==> src/rtl/addr_seq_multi.sv <==
// rtl/addr_seq_multi.sv - multi-channel RAM read/write address sequencer with arbitration and abort
// Optional macro ASEQ_STRIDE_EN adds an 8-bit per-transfer address stride input.
module addr_seq_multi #(
    parameter  int NUM_CH = 3,
    parameter  int ADDR_W = 32,
    localparam int CH_W   = (NUM_CH > 1) ? $clog2(NUM_CH) : 1
) (
    input  logic              clk,
    input  logic              rst_n,
    input  logic              start,
    input  logic [CH_W-1:0]   ch_sel,
    input  logic [ADDR_W-1:0] offset,
    input  logic [ADDR_W-1:0] length,
    input  logic              abort,
    input  logic [NUM_CH-1:0] rd_pause,
    input  logic [NUM_CH-1:0] wr_pause,
`ifdef ASEQ_STRIDE_EN
    input  logic [7:0]        stride,
`endif
    output logic [ADDR_W-1:0] addr,
    output logic              addr_valid,
    output logic              addr_is_wr,
    output logic [CH_W-1:0]   addr_ch,
    output logic [NUM_CH-1:0] rd_done,
    output logic [NUM_CH-1:0] wr_done,
    output logic              busy,
    output logic              err
);

    typedef enum logic [1:0] {
        IDLE,
        RUN,
        DONE
    } state_e;

    localparam logic [CH_W:0]   NUM_CH_L = (CH_W + 1)'(NUM_CH);
    localparam logic [ADDR_W-1:0] ONE    = ADDR_W'(1);

    state_e              state_q;
    logic [CH_W-1:0]     ch_q;
    logic [ADDR_W-1:0]   len_q;
    logic [ADDR_W-1:0]   rd_cnt_q;
    logic [ADDR_W-1:0]   wr_cnt_q;
    logic [ADDR_W-1:0]   rd_addr_q;
    logic [ADDR_W-1:0]   wr_addr_q;
    logic                last_wr_q;
    logic [ADDR_W-1:0]   addr_q;
    logic                addr_valid_q;
    logic                addr_is_wr_q;
    logic [CH_W-1:0]     addr_ch_q;
    logic [NUM_CH-1:0]   rd_done_q;
    logic [NUM_CH-1:0]   wr_done_q;
    logic                busy_q;
    logic                err_q;

    logic [ADDR_W-1:0]   step;
`ifdef ASEQ_STRIDE_EN
    logic [7:0]          stride_q;
    assign step = ADDR_W'(stride_q);
`else
    assign step = ONE;
`endif

    logic                rd_elig;
    logic                wr_elig;
    logic                contested;
    logic                grant_rd;
    logic                grant_wr;
    logic                ch_bad;
    logic [NUM_CH-1:0]   sel_bit;
    logic [ADDR_W-1:0]   rd_cnt_d;
    logic [ADDR_W-1:0]   wr_cnt_d;

    // A write may only reuse a word that has already been read out.
    assign rd_elig   = (state_q == RUN) && !rd_pause[ch_q] && (rd_cnt_q < len_q);
    assign wr_elig   = (state_q == RUN) && !wr_pause[ch_q] && (wr_cnt_q < len_q)
                       && (wr_cnt_q < rd_cnt_q);
    assign contested = rd_elig && wr_elig;
    assign grant_rd  = rd_elig && (!wr_elig || last_wr_q);
    assign grant_wr  = wr_elig && (!rd_elig || !last_wr_q);

    assign ch_bad    = ({1'b0, ch_sel} >= NUM_CH_L);
    assign sel_bit   = NUM_CH'(1) << ch_sel;
    assign rd_cnt_d  = rd_cnt_q + ONE;
    assign wr_cnt_d  = wr_cnt_q + ONE;

    // last_wr_q only records the winner of contested cycles, and each transfer
    // starts arbitration fresh so streams are independent of history.
    always_ff @(posedge clk or negedge rst_n) begin
        if (!rst_n) begin
            state_q      <= IDLE;
            ch_q         <= '0;
            len_q        <= '0;
            rd_cnt_q     <= '0;
            wr_cnt_q     <= '0;
            rd_addr_q    <= '0;
            wr_addr_q    <= '0;
            last_wr_q    <= 1'b1;
            addr_q       <= '0;
            addr_valid_q <= 1'b0;
            addr_is_wr_q <= 1'b0;
            addr_ch_q    <= '0;
            rd_done_q    <= '0;
            wr_done_q    <= '0;
            busy_q       <= 1'b0;
            err_q        <= 1'b0;
`ifdef ASEQ_STRIDE_EN
            stride_q     <= 8'd1;
`endif
        end else begin
            err_q        <= 1'b0;
            addr_valid_q <= 1'b0;
            if (abort) begin
                state_q   <= IDLE;
                busy_q    <= 1'b0;
                rd_done_q <= '0;
                wr_done_q <= '0;
            end else begin
                case (state_q)
                    IDLE: begin
                        if (start && ch_bad) begin
                            err_q <= 1'b1;
                        end else if (start) begin
                            ch_q      <= ch_sel;
                            len_q     <= length;
                            rd_cnt_q  <= '0;
                            wr_cnt_q  <= '0;
                            rd_addr_q <= offset;
                            wr_addr_q <= offset;
                            last_wr_q <= 1'b1;
                            busy_q    <= 1'b1;
`ifdef ASEQ_STRIDE_EN
                            stride_q  <= (stride == 8'd0) ? 8'd1 : stride;
`endif
                            if (length == '0) begin
                                state_q   <= DONE;
                                rd_done_q <= sel_bit;
                                wr_done_q <= sel_bit;
                            end else begin
                                state_q   <= RUN;
                                rd_done_q <= '0;
                                wr_done_q <= '0;
                            end
                        end
                    end
                    RUN: begin
                        if (rd_done_q[ch_q] && wr_done_q[ch_q]) begin
                            state_q <= DONE;
                        end else if (grant_rd) begin
                            addr_q       <= rd_addr_q;
                            addr_valid_q <= 1'b1;
                            addr_is_wr_q <= 1'b0;
                            addr_ch_q    <= ch_q;
                            rd_cnt_q     <= rd_cnt_d;
                            rd_addr_q    <= rd_addr_q + step;
                            if (contested) last_wr_q <= 1'b0;
                            if (rd_cnt_d == len_q) rd_done_q[ch_q] <= 1'b1;
                        end else if (grant_wr) begin
                            addr_q       <= wr_addr_q;
                            addr_valid_q <= 1'b1;
                            addr_is_wr_q <= 1'b1;
                            addr_ch_q    <= ch_q;
                            wr_cnt_q     <= wr_cnt_d;
                            wr_addr_q    <= wr_addr_q + step;
                            if (contested) last_wr_q <= 1'b1;
                            if (wr_cnt_d == len_q) wr_done_q[ch_q] <= 1'b1;
                        end
                    end
                    DONE: begin
                        state_q <= IDLE;
                        busy_q  <= 1'b0;
                    end
                    default: begin
                        state_q <= IDLE;
                        busy_q  <= 1'b0;
                    end
                endcase
            end
        end
    end

    assign addr       = addr_q;
    assign addr_valid = addr_valid_q;
    assign addr_is_wr = addr_is_wr_q;
    assign addr_ch    = addr_ch_q;
    assign rd_done    = rd_done_q;
    assign wr_done    = wr_done_q;
    assign busy       = busy_q;
    assign err        = err_q;

endmodule

==> config.mk <==
export PLATFORM = asap7
export DESIGN_NAME = addr_seq_multi
export DESIGN_NICKNAME = d
export VERILOG_FILES = /design/src/rtl/addr_seq_multi.sv
export SDC_FILE = /design/constraint.sdc
export NUM_CORES = 1
export LEC_CHECK = 0
export ABC_AREA = 1
export BUFFER_PORTS_ARGS = -buffer_cell BUFx2_ASAP7_75t_R
export CORE_MARGIN = 1.2
export CORE_UTILIZATION = 40
export CORNER = TC
export DETAILED_ROUTE_END_ITERATION = 6
export HOLD_SLACK_MARGIN = 15.0
export PLACE_DENSITY = 0.66
export SETUP_SLACK_MARGIN = 30.0
export SYNTH_ARGS = -nofsm -noshare
export SYNTH_HDL_FRONTEND = slang
export SYNTH_SLANG_ARGS = --single-unit
==> constraint.sdc <==
# times in ps, capacitances in fF
create_clock -name clk -period 1060 [get_ports clk]
set_input_delay 318 -clock clk [delete_from_list [all_inputs] [get_ports clk]]
set_output_delay 318 -clock clk [all_outputs]
set_load 10 [all_outputs]
======== Yosys cells after proc, flatten, opt, wreduce, memory -nomap -nowiden ========
Cells that the tools add are included.
word-level totals
  RAM bits ................................ 0
  logic and storage cells ................. 158
  bits in latches ......................... 0
  output and inout bits ................... 44
  register bits ........................... 209
  memories ................................ 0
  ROM bits ................................ 0
operators by class
  $add $sub $neg .......................... 4
  equal/unequal tests ..................... 22
  mux-type cells .......................... 72
  multiply operators ...................... 0
  shifts and indexed selects .............. 1
  div/mod/pow operators ................... 0
  order comparisons ....................... 6
  reduce and logical (&&, ||, !) cells .... 32
  bitwise operators ....................... 5
operators with widths
  kind                     count
  $mux W32                 16
  $pmux W32 S2             4
  $add A32 B1 Y32 const B  4
  $lt A32 B32 Y1           3
  $eq A32 B32 Y1           2
  $mux W3                  12
  $logic_not A32 Y1        1
  $ne A3 B3 Y1 const B     9
  $mux W1                  23
  $mux W2                  7
  $ne A2 B2 Y1 const B     7
  $reduce_and A7 Y1        2
  $pmux W3 S2              2
  $reduce_and A6 Y1        2
  $logic_and A1 B1 Y1      11
  $ne A3 B2 Y1 const B     3
  $bmux W1 S2              4
  $reduce_and A4 Y1        2
  $reduce_and A8 Y1        1
  $or A3 B3 Y3             2
  $reduce_and A3 Y1        2
  $logic_not A1 Y1         5
  $pmux W1 S2              2
  $pmux W2 S2              1
  11 further kinds         15

======== Longest topological paths before layout ========
Gate-level depths: netlist (run 1).
  depth in word-level cells ............... 13
  depth in mapped cells ................... 18
  mapped depth without buffers ............ 17

======== Least setup slack after synthesis (run 1) ========
Ideal clock, no wire load.
  kind .................................... input-to-reg
  from .................................... input port rd_pause[2]
  to ...................................... register wr_cnt_q[15]
  setup time .............................. 26.7 ps
  path buffers ............................ 1
  data required time ...................... 1033.3 ps
  slack ................................... 459.7 ps
  data arrival time ....................... 573.7 ps
  stages on the path ...................... 14
  path through ............................ INVx1 > OA21x2 > NAND2x1 > NOR2x1 > NAND2x1 > NOR2x1 > NAND3x1 > INVx2 > NOR2x2 > NAND2x2 > NAND2x2 > BUFx3 > NAND2x1 > AOI22x1
on the way
  longest elaborated chain between the ends .. 10
ends and longest elaborated chain
  item                                RTL line  text
  start: declaration                  15        input logic [NUM_CH-1:0] rd_pause,
  $bmux W1 S2 *                       75        assign rd_elig = (state_q == RUN) && !rd_pause[ch_q] && (rd_cnt_q < len_q);
  $mux W1 (implied by the code) *     75
  $logic_not A1 Y1 *                  75
  $logic_and A1 B1 Y1 * (2 in a row)  75
  $logic_not A1 Y1                    80        assign grant_wr = wr_elig && (!rd_elig || !last_wr_q);
  $logic_or A1 B1 Y1                  80
  $logic_and A1 B1 Y1                 80
  $ne A2 B2 Y1 (no line)              --
  $reduce_and A7 Y1 (no line) *       --
  end signal: assignment              163       wr_cnt_q <= wr_cnt_d;
  end: declaration                    43        logic [ADDR_W-1:0] wr_cnt_q;
Every way passes the cells marked *; elsewhere a longest branch is shown, timed or not. The select of a mux whose other input is x is not followed.
A chain may end at the register's enable or synchronous reset.

======== Final worst setup path (run 1) ========
  from .................................... input port abort
  to ...................................... register wr_addr_q[12]
on the way
  longest elaborated chain between the ends .. 2
ends and longest elaborated chain
  item                         RTL line  text
  start: declaration           14        input logic abort,
  $not A1 Y1 (no line)         --
  $reduce_and A7 Y1 (no line)  --
  end signal: assignment       129       wr_addr_q <= offset;
  end signal: assignment       164       wr_addr_q <= wr_addr_q + step;
  end: declaration             45        logic [ADDR_W-1:0] wr_addr_q;
Every way passes these cells.

==> results of run 1 <==
[Yosys cell counts (54+ instances only)]
cell | instances | area share [%]
NOR2x1 | 277 | 9.2
NAND2x1 | 220 | 7.3
INVx1 | 274 | 4.6
OAI21x1 | 102 | 4.5
DFFASRHQNx1 | 209 | 30
AOI21x1 | 58 | 2.6
AO21x1 | 199 | 6.6
NAND3x1 | 54 | 3.3
BUFx2 | 69 | 1.9
XOR2x2 | 88 | 5.4
XNOR2x2 | 74 | 4.5
AND3x1 | 94 | 3.1
[final cells by class]
class	count	area [µm²]	area share [%]
well taps	236	6.88	2.41
tie cells	209	9.14	3.21
clock inverters	3	0.510	0.179
repair buffers	132	11.2	3.92
clock buffers	22	5.25	1.84
inverters	283	12.5	4.40
multi-input cells	1471	160	56.2
flip-flops and latches	209	79.2	27.8
[logic make-up after synthesis]
| kind of cell | after synthesis | share of synthesized area, % |
|---|---|---|
| simple gates | 788 | 29.5 |
| fa+ha+maj | 36 | 1.80 |
| buf+inv | 397 | 8.56 |
| xor+xnor | 164 | 10.0 |
| other cells | 1 | 0.0167 |
| compound gates | 483 | 19.9 |
| flops | 209 | 30.2 |
[state kept, by name, summed over array words and instances, names as in the netlist]
name        count
addr           32
len_q          32
rd_addr_q      32
rd_cnt_q       32
wr_addr_q      32
wr_cnt_q       32
rd_done         3
wr_done         3
addr_ch         2
ch_q            2
state_q         2
addr_is_wr      1
addr_valid      1
busy            1
err             1
last_wr_q       1
[power groups by stage]
stage | Combinational, mW | Clock [mW] | Sequential (mW)
floorplan | 0.467 | 0 | 0.349
global route | 0.544 | 0.203 | 0.375
finish | 0.522 | 0.194 | 0.370
CTS | 0.521 | 0.195 | 0.370
detailed placement | 0.519 | 0 | 0.374
global placement | 0.515 | 0 | 0.373
[worst paths after layout]
| path | startpoint | to | depth (start not counted) |
|---|---|---|---|
| setup reg to reg | wr_cnt_q[29]$_DFFE_PN0P_ | addr[14]$_DFFE_PN0P_ | 14 |
| hold / removal | addr[10]$_DFFE_PN0P_ | addr[10]$_DFFE_PN0P_ | 1 |
| setup / recovery | abort | wr_addr_q[12]$_DFFE_PN0P_ | 12 |
| max in group asynchronous | rst_n | last_wr_q$_DFFE_PN1P_ | 4 |
| min in group asynchronous | rst_n | addr_valid$_DFF_PN0_ | 1 |
| hold reg to reg | addr[10]$_DFFE_PN0P_ | addr[10]$_DFFE_PN0P_ | 1 |
[layout by cell type (no fill, tap or decap), drive strengths merged]
master / synthesis / final
AO22: 18 / 18
NAND2: 224 / 224
OAI21: 102 / 102
MAJ: 36 / 36
AOI21: 58 / 58
NOR2: 287 / 287
BUF: 114 / 154
TIEHI: 1 / 209
AND2: 42 / 42
DFFASRHQN: 209 / 209
OAI22: 51 / 51
OR2: 4 / 4
OR4: 17 / 17
AO221: 1 / 1
XOR2: 88 / 88
NAND3: 59 / 59
XNOR2: 76 / 76
CKINVDC: 0 / 1
AND4: 16 / 16
OA211: 2 / 2
AND3: 94 / 94
AND5: 1 / 1
AOI22: 3 / 3
AO32: 1 / 1
NOR3: 26 / 26
OA21: 32 / 32
AOI221: 1 / 1
OR3: 18 / 18
INV: 283 / 285
AOI211: 3 / 3
AO21: 211 / 211
[per-stage QoR]
step / util [%] / power, mW / instances / hold WS [ps]
after global routing: 44.0 / 1.12 / 2565 / 59.0
after detailed placement: 42.9 / 0.893 / 2537 / 58.0
final: 44.0 / 1.09 / 2565 / 57.7
after CTS: 43.8 / 1.09 / 2562 / 57.9
after global placement: 42.9 / 0.888 / 2537 / 57.9
after floorplan: - / 0.816 / 2286 / 55.9
[layer usage]
layer	global-route usage, %	routed length, µm	vias to the layer above
M5	1.30	124	0
M7	0	0	-
M1	-	-	6977
M6	0	0	0
M2	23.3	2460	10619
M3	18.7	3010	1108
M4	1.69	643	96
==> results by group, run 1 <==
Outcome
  – Status: completed

Die
  – Die X: 28.0 µm
  – Die Height: 28.0 µm
  – I/O pin cnt: 120
  – Core area: 648 µm²
  – Starting Density: 40.4%
  – Die area: 784 µm²
  – # rows: 94

Worst setup path
  – Crit end category: register
  – Worst Path Max Fanout: 97
  – Worst EP arrival: 828 ps
  – Worst EP required: 1116 ps
  – CP delay by family, top: buffers and inverters
  – Buffers & Inverters on Critical Path: 7
  – CP Launch Type: primary input
  – CP cell instances: BUFx2 > INVx1 > AND3x1 > BUFx3 > INVx1 > NOR2x1 > BUFx3 > INVx2 > NAND2x2 > BUFx6f > AOI21x1 > AOI21x1
  – CP max stage cell: INVx2
  – WS Path Type: primary input to register
  – Reg2reg setup slack: 415 ps
  – Max incr delay on CP: 95 ps

Timing
  – Max-slew violation total from the final report: 0
  – Slew @ Worst Pin: 280 ps
  – Setup TNS: 0 ps
  – RSZ-0062 raised after global routing: no
  – Fin. Hold Viols: 0
  – F_max: 1.30 GHz
  – Slew HR: 12.6%
  – Final period util: 72.8%
  – Setup WS post-layout: 288 ps
  – Final setup fails: 0
  – Clk_skew: 8.39 ps
  – Fin crit period: 772 ps

Final layout
  – Layout cell share with drive strength beyond 1: 20.5%
  – Area growth syn-to-layout: 8.78%
  – Design Area, Final: 285 µm²
  – # diodes: 0
  – Fillers: 3272
  – Final #Nets: 2397

Pwr
  – Comb pwr share: 48.1%
  – Internal power: 0.597 mW
  – Sw Share: 45.1%
  – Part of the power in registers: 34.1%
  – Leakage: 200 nW
  – P per Cell Area: 3810 mW/mm²
  – Clock share of power: 17.8%
  – Sw power: 0.489 mW
  – Peak supply drop: 2.44 mV

Detailed routing
  – Final ANT Viol Nets: 0
  – DR vias: 18800
  – Total wire length: 6230 µm
  – DRC violations left: 0
  – DR vias/cell: 7.33
  – Routed wire per std cell: 2.43 µm
  – Iter 0 DRT Violations: 301
  – First-pass DRT Iterations: 4

Placement
  – Post-DP HPWL: 4650 µm
  – Pre-CTS setup slack: 218 ps
  – Area post-placement: 278 µm²
  – I/O Buffers: 119
  – Routability Congestion: 0.584

Global routing
  – First-pass GRT wire length: 9420 µm
  – Largest net degree at the start of global routing: 116
  – Vias in the first global route: 16631
  – Grt ovf: 0
  – GR Util All Layers: 9.27%

Synth
  – Post-synth cell types: 41
  – Synth Flop Type: DFFASRHQNx1
  – Syn avg cell area: 0.126 µm²
  – Yosys warnings: 1
  – Mapped cell area: 262 µm²
  – Cells after synthesis: 2078
  – FF+latch count, synth: 209
  – Register area share after synthesis: 30.2%
  – Fraction of registers with async set/reset: 100%

Clock network
  – # clock sinks: 209
  – Post_cts resized: 0
  – Worst skew pair latency: 84 ps
  – Htree depth: 1
  – Root Driver: BUFx8
  – Hold-fix buffers, CTS: 0
  – Total CTS buffers: 15
  – CTS tree: done
  – CTS Buffer Depth: 3
  – Setup Fix Bufs, Post-CTS: 0
  – Clk slew on worst S/H paths: 16 ps

Flow run
  – Total of max-cap violations: 0

Worst hold path
  – Worst hold path type: register to register
Power figures use the tool's default switching activity.
==> run 2, diff against run 1 <==
==> constraint.sdc (replaced) <==
# times in ps, capacitances in fF
create_clock -name clk -period 719 [get_ports clk]
set_input_delay 215.7 -clock clk [delete_from_list [all_inputs] [get_ports clk]]
set_output_delay 215.7 -clock clk [all_outputs]
set_load 10 [all_outputs]
==> run 2 against run 1 <==
  * Routed wire length is 0.87% lower
  * Design area is 0.17% lower
  * Sequential power is 48% higher
  * Combinational power is 48% higher
  * Worst hold slack worse by 0.56 ps
  * Clock power is 49% higher
==> results by group, run 2 (synthesis results as in run 1) <==
Global routing
  – GR Util All Layers: 9.20%
  – Largest net degree at the start of global routing: 93
  – First-pass GRT wire length: 9390 µm
  – Grt ovf: 0
  – Vias in the first global route: 17024

Clock network
  – CTS tree: done
  – Setup Fix Bufs, Post-CTS: 0
  – Root Driver: BUFx8
  – # clock sinks: 209
  – Hold-fix buffers, CTS: 0
  – Clk slew on worst S/H paths: 23 ps
  – CTS Buffer Depth: 3
  – Htree depth: 1
  – Worst skew pair latency: 88 ps
  – Post_cts resized: 0
  – Total CTS buffers: 15

Placement
  – I/O Buffers: 119
  – Post-DP HPWL: 4720 µm
  – Routability Congestion: 0.614

Die
  – Core area: 648 µm²
  – Die area: 784 µm²
  – Starting Density: 40.4%
  – I/O pin cnt: 120
  – # rows: 94
  – Die X: 28.0 µm
  – Die Height: 28.0 µm

Timing
  – Fin crit period: 532 ps
  – Clk_skew: 10.5 ps
  – RSZ-0062 raised after global routing: no
  – Slew @ Worst Pin: 246 ps
  – Final period util: 73.9%
  – F_max: 1.88 GHz
  – Final setup fails: 0
  – Fin. Hold Viols: 0
  – Max-slew violation total from the final report: 0
  – Setup TNS: 0 ps
  – Slew HR: 23.1%

Detailed routing
  – Final ANT Viol Nets: 0
  – Detail Route M4 WL: 563 µm
  – DR vias/cell: 7.35
  – Iter 0 DRT Violations: 424
  – First-pass DRT Iterations: 4
  – WL M2: 2410 µm
  – M3 Wirelength: 3060 µm
  – DRC violations left: 0
  – Routed wire per std cell: 2.40 µm
  – Total wire length: 6180 µm
  – DR vias: 18902

Final layout
  – Area growth syn-to-layout: 8.59%
  – Leading cell type in the layout, fill and taps excluded: NOR2x1
  – Final #Nets: 2401
  – Layout cell share with drive strength beyond 1: 20.7%
  – Most frequent cells in the layout: NOR2x1 (277), INVx1 (272), NAND2x1 (220), DFFASRHQNx1 (209), TIEHIx1 (209)
  – # diodes: 0
  – Fillers: 3307

Worst setup path
  – Crit end category: register
  – WS Path Type: register to register
  – CP max stage cell: DFFASRHQNx1
  – Worst EP arrival: 590 ps
  – Critical Path Most Common Cell: NAND2x1
  – Worst setup startpoint: rd_cnt_q[14]$_DFFE_PN0P_
  – CP cell instances: XNOR2x1 > NAND2x1 > NOR3x1 > NAND2x1 > AOI21x1 > OAI21x1 > NAND3x1 > NAND3x1 > NAND2x1 > BUFx6f > AO21x1 > OAI22x1
  – R2R depth: 12
  – Reg2reg setup slack: 187 ps
  – Worst EP required: 777 ps
  – Worst r2r src: rd_cnt_q[14]$_DFFE_PN0P_
  – WP depth: 12
  – RR Endpoint: addr[11]$_DFFE_PN0P_
  – CP delay by family, top: simple AND/OR/NAND/NOR gates
  – Critical path endpoint: addr[11]$_DFFE_PN0P_
  – CP Launch Type: register
  – Buffers & Inverters on Critical Path: 1
  – Worst Path Max Fanout: 54
  – Max incr delay on CP: 97 ps

Pwr
  – Pwr Total: 1.61 mW
  – P per Cell Area: 5650 mW/mm²
  – Peak supply drop: 3.62 mV
  – Leakage: 200 nW

Outcome
  – Status: completed

Flow run
  – Total of max-cap violations: 0

Worst hold path
  – Worst hold path type: register to register
[run 2: through the flow]
stage	area, µm²	hold slack (ps)	worst slack [ps]	util [%]	std cells
floorplan	271	55.9	221	-	2286
global placement	279	57.4	141	43.0	2544
detailed placement	279	57.6	139	43.0	2544
CTS	285	57.9	201	43.9	2570
global route	285	59.5	175	43.9	2570
finish	285	57.2	187	43.9	2570
[run 2: how the worst min path moves through the flow]
stage / endpoint / from / cells after the start
finish: addr[11]$_DFFE_PN0P_ / addr[11]$_DFFE_PN0P_ / 1
CTS: addr[11]$_DFFE_PN0P_ / addr[11]$_DFFE_PN0P_ / 1
floorplan: addr[13]$_DFFE_PN0P_ / addr[13]$_DFFE_PN0P_ / 1
global placement: rd_addr_q[19]$_DFFE_PN0P_ / rd_addr_q[19]$_DFFE_PN0P_ / 1
detailed placement: addr[4]$_DFFE_PN0P_ / addr[4]$_DFFE_PN0P_ / 1
global route: addr[8]$_DFFE_PN0P_ / addr[8]$_DFFE_PN0P_ / 1
[run 2: power by group]
| part | switching [mW] | internal [mW] | total [mW] | leakage, nW |
|---|---|---|---|---|
| logic | 0.461 | 0.309 | 0.770 | 158 |
| registers | 0.130 | 0.417 | 0.547 | 33.7 |
| clock network | 0.133 | 0.157 | 0.290 | 8.60 |
[run 2: metal layers]
layer  GRT usage [%]  vias to the layer above  share of wire (%)
M7                 0                        -                  0
M6                 0                        0                  0
M5              1.40                        0                2.4
M4              1.69                      119                9.1
M3              19.1                     1127                 49
M2              22.3                    10669                 39
M1                 -                     6987                  -
[run 2: cell type report]
class                   instances  area (µm²)  area share [%]
flip-flops and latches        209        79.2            27.8
well taps                     236        6.88            2.42
repair buffers                136        10.7            3.76
inverters                     283        12.5            4.41
clock inverters                 3       0.306           0.108
clock buffers                  23        5.42            1.91
tie cells                     209        9.14            3.21
multi-input cells            1471         160            56.3
[run 2: worst reg2reg max path, stage delays in order, from the launching register on]
cell         delay (ps)
DFFASRHQNx1          97
XNOR2x1              46
NAND2x1              28
NOR3x1               24
NAND2x1              21
AOI21x1              15
OAI21x1              26
NAND3x1              23
NAND3x1              60
NAND2x1              38
BUFx6f               47
AO21x1               64
OAI22x1              13
==> run 3, diff against run 2 <==
--- a/config.mk
+++ b/config.mk
@@ -12,7 +12,7 @@
 export CORNER = TC
 export DETAILED_ROUTE_END_ITERATION = 6
 export HOLD_SLACK_MARGIN = 15.0
-export PLACE_DENSITY = 0.66
+export PLACE_DENSITY = 0.69
 export SETUP_SLACK_MARGIN = 30.0
 export SYNTH_ARGS = -nofsm -noshare
 export SYNTH_HDL_FRONTEND = slang
==> constraint.sdc (replaced) <==
# times in ps, capacitances in fF
create_clock -name clk -period 479 [get_ports clk]
set_input_delay 143.7 -clock clk [delete_from_list [all_inputs] [get_ports clk]]
set_output_delay 143.7 -clock clk [all_outputs]
set_load 10 [all_outputs]
==> run 3 against run 2 <==
  * First-iteration DRC count is 13% higher
  * Global-route usage rose by 0.14 points
  * Clock power is 52% higher
  * Setup slack lost 150 ps
  * Core utilization increased by 2.7 points
  * Clock skew fell by 0.13 ps
  * Largest power group unchanged
  * Sequential power is 47% higher
  * Die area did not move
  * Register-to-register slack got worse by 150 ps
  * Routed wire length rose by 3.3%
==> results by group, run 3 (synthesis results as in run 1) <==
Worst setup path
  – Worst Path Max Fanout: 34
  – Worst EP arrival: 509 ps
  – Max incr delay on CP: 86 ps
  – Critical Path Most Common Cell: AOI21x1
  – CP cell instances: INVx1 > NAND2x1 > MAJx2 > OAI21x1 > NAND2x1 > AOI21x1 > NOR2x1 > NAND3x1 > INVx2 > NOR2x2 > NAND2x2 > NAND2x2 > BUFx12f > AOI21x1 > AOI21x1
  – Crit end category: register
  – CP delay by family, top: simple AND/OR/NAND/NOR gates
  – Worst EP required: 543 ps
  – WS Path Type: register to register
  – Buffers & Inverters on Critical Path: 3
  – CP Launch Type: register
  – CP max stage cell: DFFASRHQNx1

Clock network
  – CTS Buffer Depth: 3
  – Total CTS buffers: 15
  – Worst skew pair latency: 88 ps
  – # clock sinks: 209
  – Htree depth: 1
  – Clk slew on worst S/H paths: 17 ps
  – Root Driver: BUFx8
  – CTS tree: done

Timing
  – Setup TNS: 0 ps
  – RSZ-0062 raised after global routing: yes
  – Final period util: 92.9%
  – Slew @ Worst Pin: 160 ps
  – Slew HR: 49.9%
  – Fin crit period: 445 ps
  – Fin. Hold Viols: 0
  – F_max: 2.25 GHz
  – Clk_skew: 10.4 ps
  – Final setup fails: 0
  – Max-slew violation total from the final report: 0
  – Hold slack: 57.8 ps

Placement
  – Post-DP HPWL: 4850 µm
  – Routability Congestion: 0.625
  – I/O Buffers: 119
  – Area post-placement: 285 µm²

Detailed routing
  – Iter 0 DRT Violations: 481
  – WL M2: 2440 µm
  – M3 Wirelength: 3140 µm
  – DRC violations left: 0
  – Routed wire per std cell: 2.33 µm
  – First-pass DRT Iterations: 4
  – Total wire length: 6380 µm
  – Final ANT Viol Nets: 0
  – DR vias: 19870
  – DR vias/cell: 7.27
  – Detail Route M4 WL: 648 µm

Pwr
  – P per Cell Area: 8260 mW/mm²
  – Leakage: 236 nW
  – Peak supply drop: 4.94 mV

Die
  – Core area: 648 µm²
  – Starting Density: 40.4%
  – Die Height: 28.0 µm
  – I/O pin cnt: 120
  – # rows: 94
  – Die area: 784 µm²
  – Die X: 28.0 µm

Global routing
  – Vias in the first global route: 17348
  – Grt ovf: 0
  – GR Util All Layers: 9.34%
  – First-pass GRT wire length: 9530 µm
  – Largest net degree at the start of global routing: 73

Final layout
  – Layout Utilization: 46.6%
  – Final #Nets: 2566
  – Area growth syn-to-layout: 15.3%
  – # diodes: 0
  – Leading cell type in the layout, fill and taps excluded: NOR2x1
  – Layout cell share with drive strength beyond 1: 26.6%
  – Most frequent cells in the layout: NOR2x1 (272), INVx1 (267), NAND2x1 (216), DFFASRHQNx1 (209), TIEHIx1 (209)
  – Design Area, Final: 302 µm²

Worst hold path
  – Worst hold path type: register to register

Outcome
  – Status: completed

Flow run
  – Total of max-cap violations: 0
-- run 3: per-layer routing --
layer  share of wire [%]  global-route usage (%)
M2                    38                    23.2
M5                   2.5                    1.37
M4                    10                    1.52
M6                     0                       0
M7                     0                       0
M3                    49                    19.1
-- run 3: repair_timing --
item,4_1_cts,5_1_grt
hold buffers,0,0
setup buffers,18,78
pin swaps,0,18
endpoints found under the setup margin,16,121
cloned,0,3
gates resized for setup,0,27
-- run 3: worst paths after layout --
kind                                               start                   endpoint  slack (ps)  cells past startpoint
worst min-delay path                addr[10]$_DFFE_PN0P_       addr[10]$_DFFE_PN0P_          58                      1
max in group asynchronous                          rst_n  rd_addr_q[20]$_DFFE_PN0P_         285                      2
worst max-delay path            rd_cnt_q[16]$_DFFE_PN0P_  wr_addr_q[12]$_DFFE_PN0P_          34                     15
worst min register to register      addr[10]$_DFFE_PN0P_       addr[10]$_DFFE_PN0P_          58                      1
worst max register to register  rd_cnt_q[16]$_DFFE_PN0P_  wr_addr_q[12]$_DFFE_PN0P_          34                     15
min in group asynchronous                          rst_n       addr_valid$_DFF_PN0_          68                      1
-- run 3: cell type report --
class / count / area [µm²]
Multi-Input combinational cell: 1471 / 161
Clock buffer: 20 / 5.23
Inverter: 283 / 12.6
Timing Repair Buffer: 301 / 27.1
Sequential cell: 209 / 79.2
Tap cell: 236 / 6.88
Clock inverter: 5 / 0.729
Tie cell: 209 / 9.14
Fill cell: 3227 / 346
-- run 3: through the flow --
step,worst slack (ps),power [mW],instances
floorplan,53.0,1.81,2286
global placement,19.9,1.99,2610
detailed placement,16.4,2.01,2610
CTS,31.3,2.45,2653
global route,25.1,2.57,2734
finish,34.1,2.49,2734
-- run 3: worst reg2reg max path, stage by stage, from the launching register on --
cell,delay (ps)
DFFASRHQNx1,86
INVx1,43
NAND2x1,14
MAJx2,29
OAI21x1,14
NAND2x1,12
AOI21x1,17
NOR2x1,20
NAND3x1,27
INVx2,14
NOR2x2,16
NAND2x2,15
NAND2x2,24
BUFx12f,31
AOI21x1,41
AOI21x1,17
-- run 3: power by group --
group	switching, mW	internal, mW
Combinational	0.731	0.519
Sequential	0.176	0.626
Clock	0.206	0.236
Total	1.11	1.38
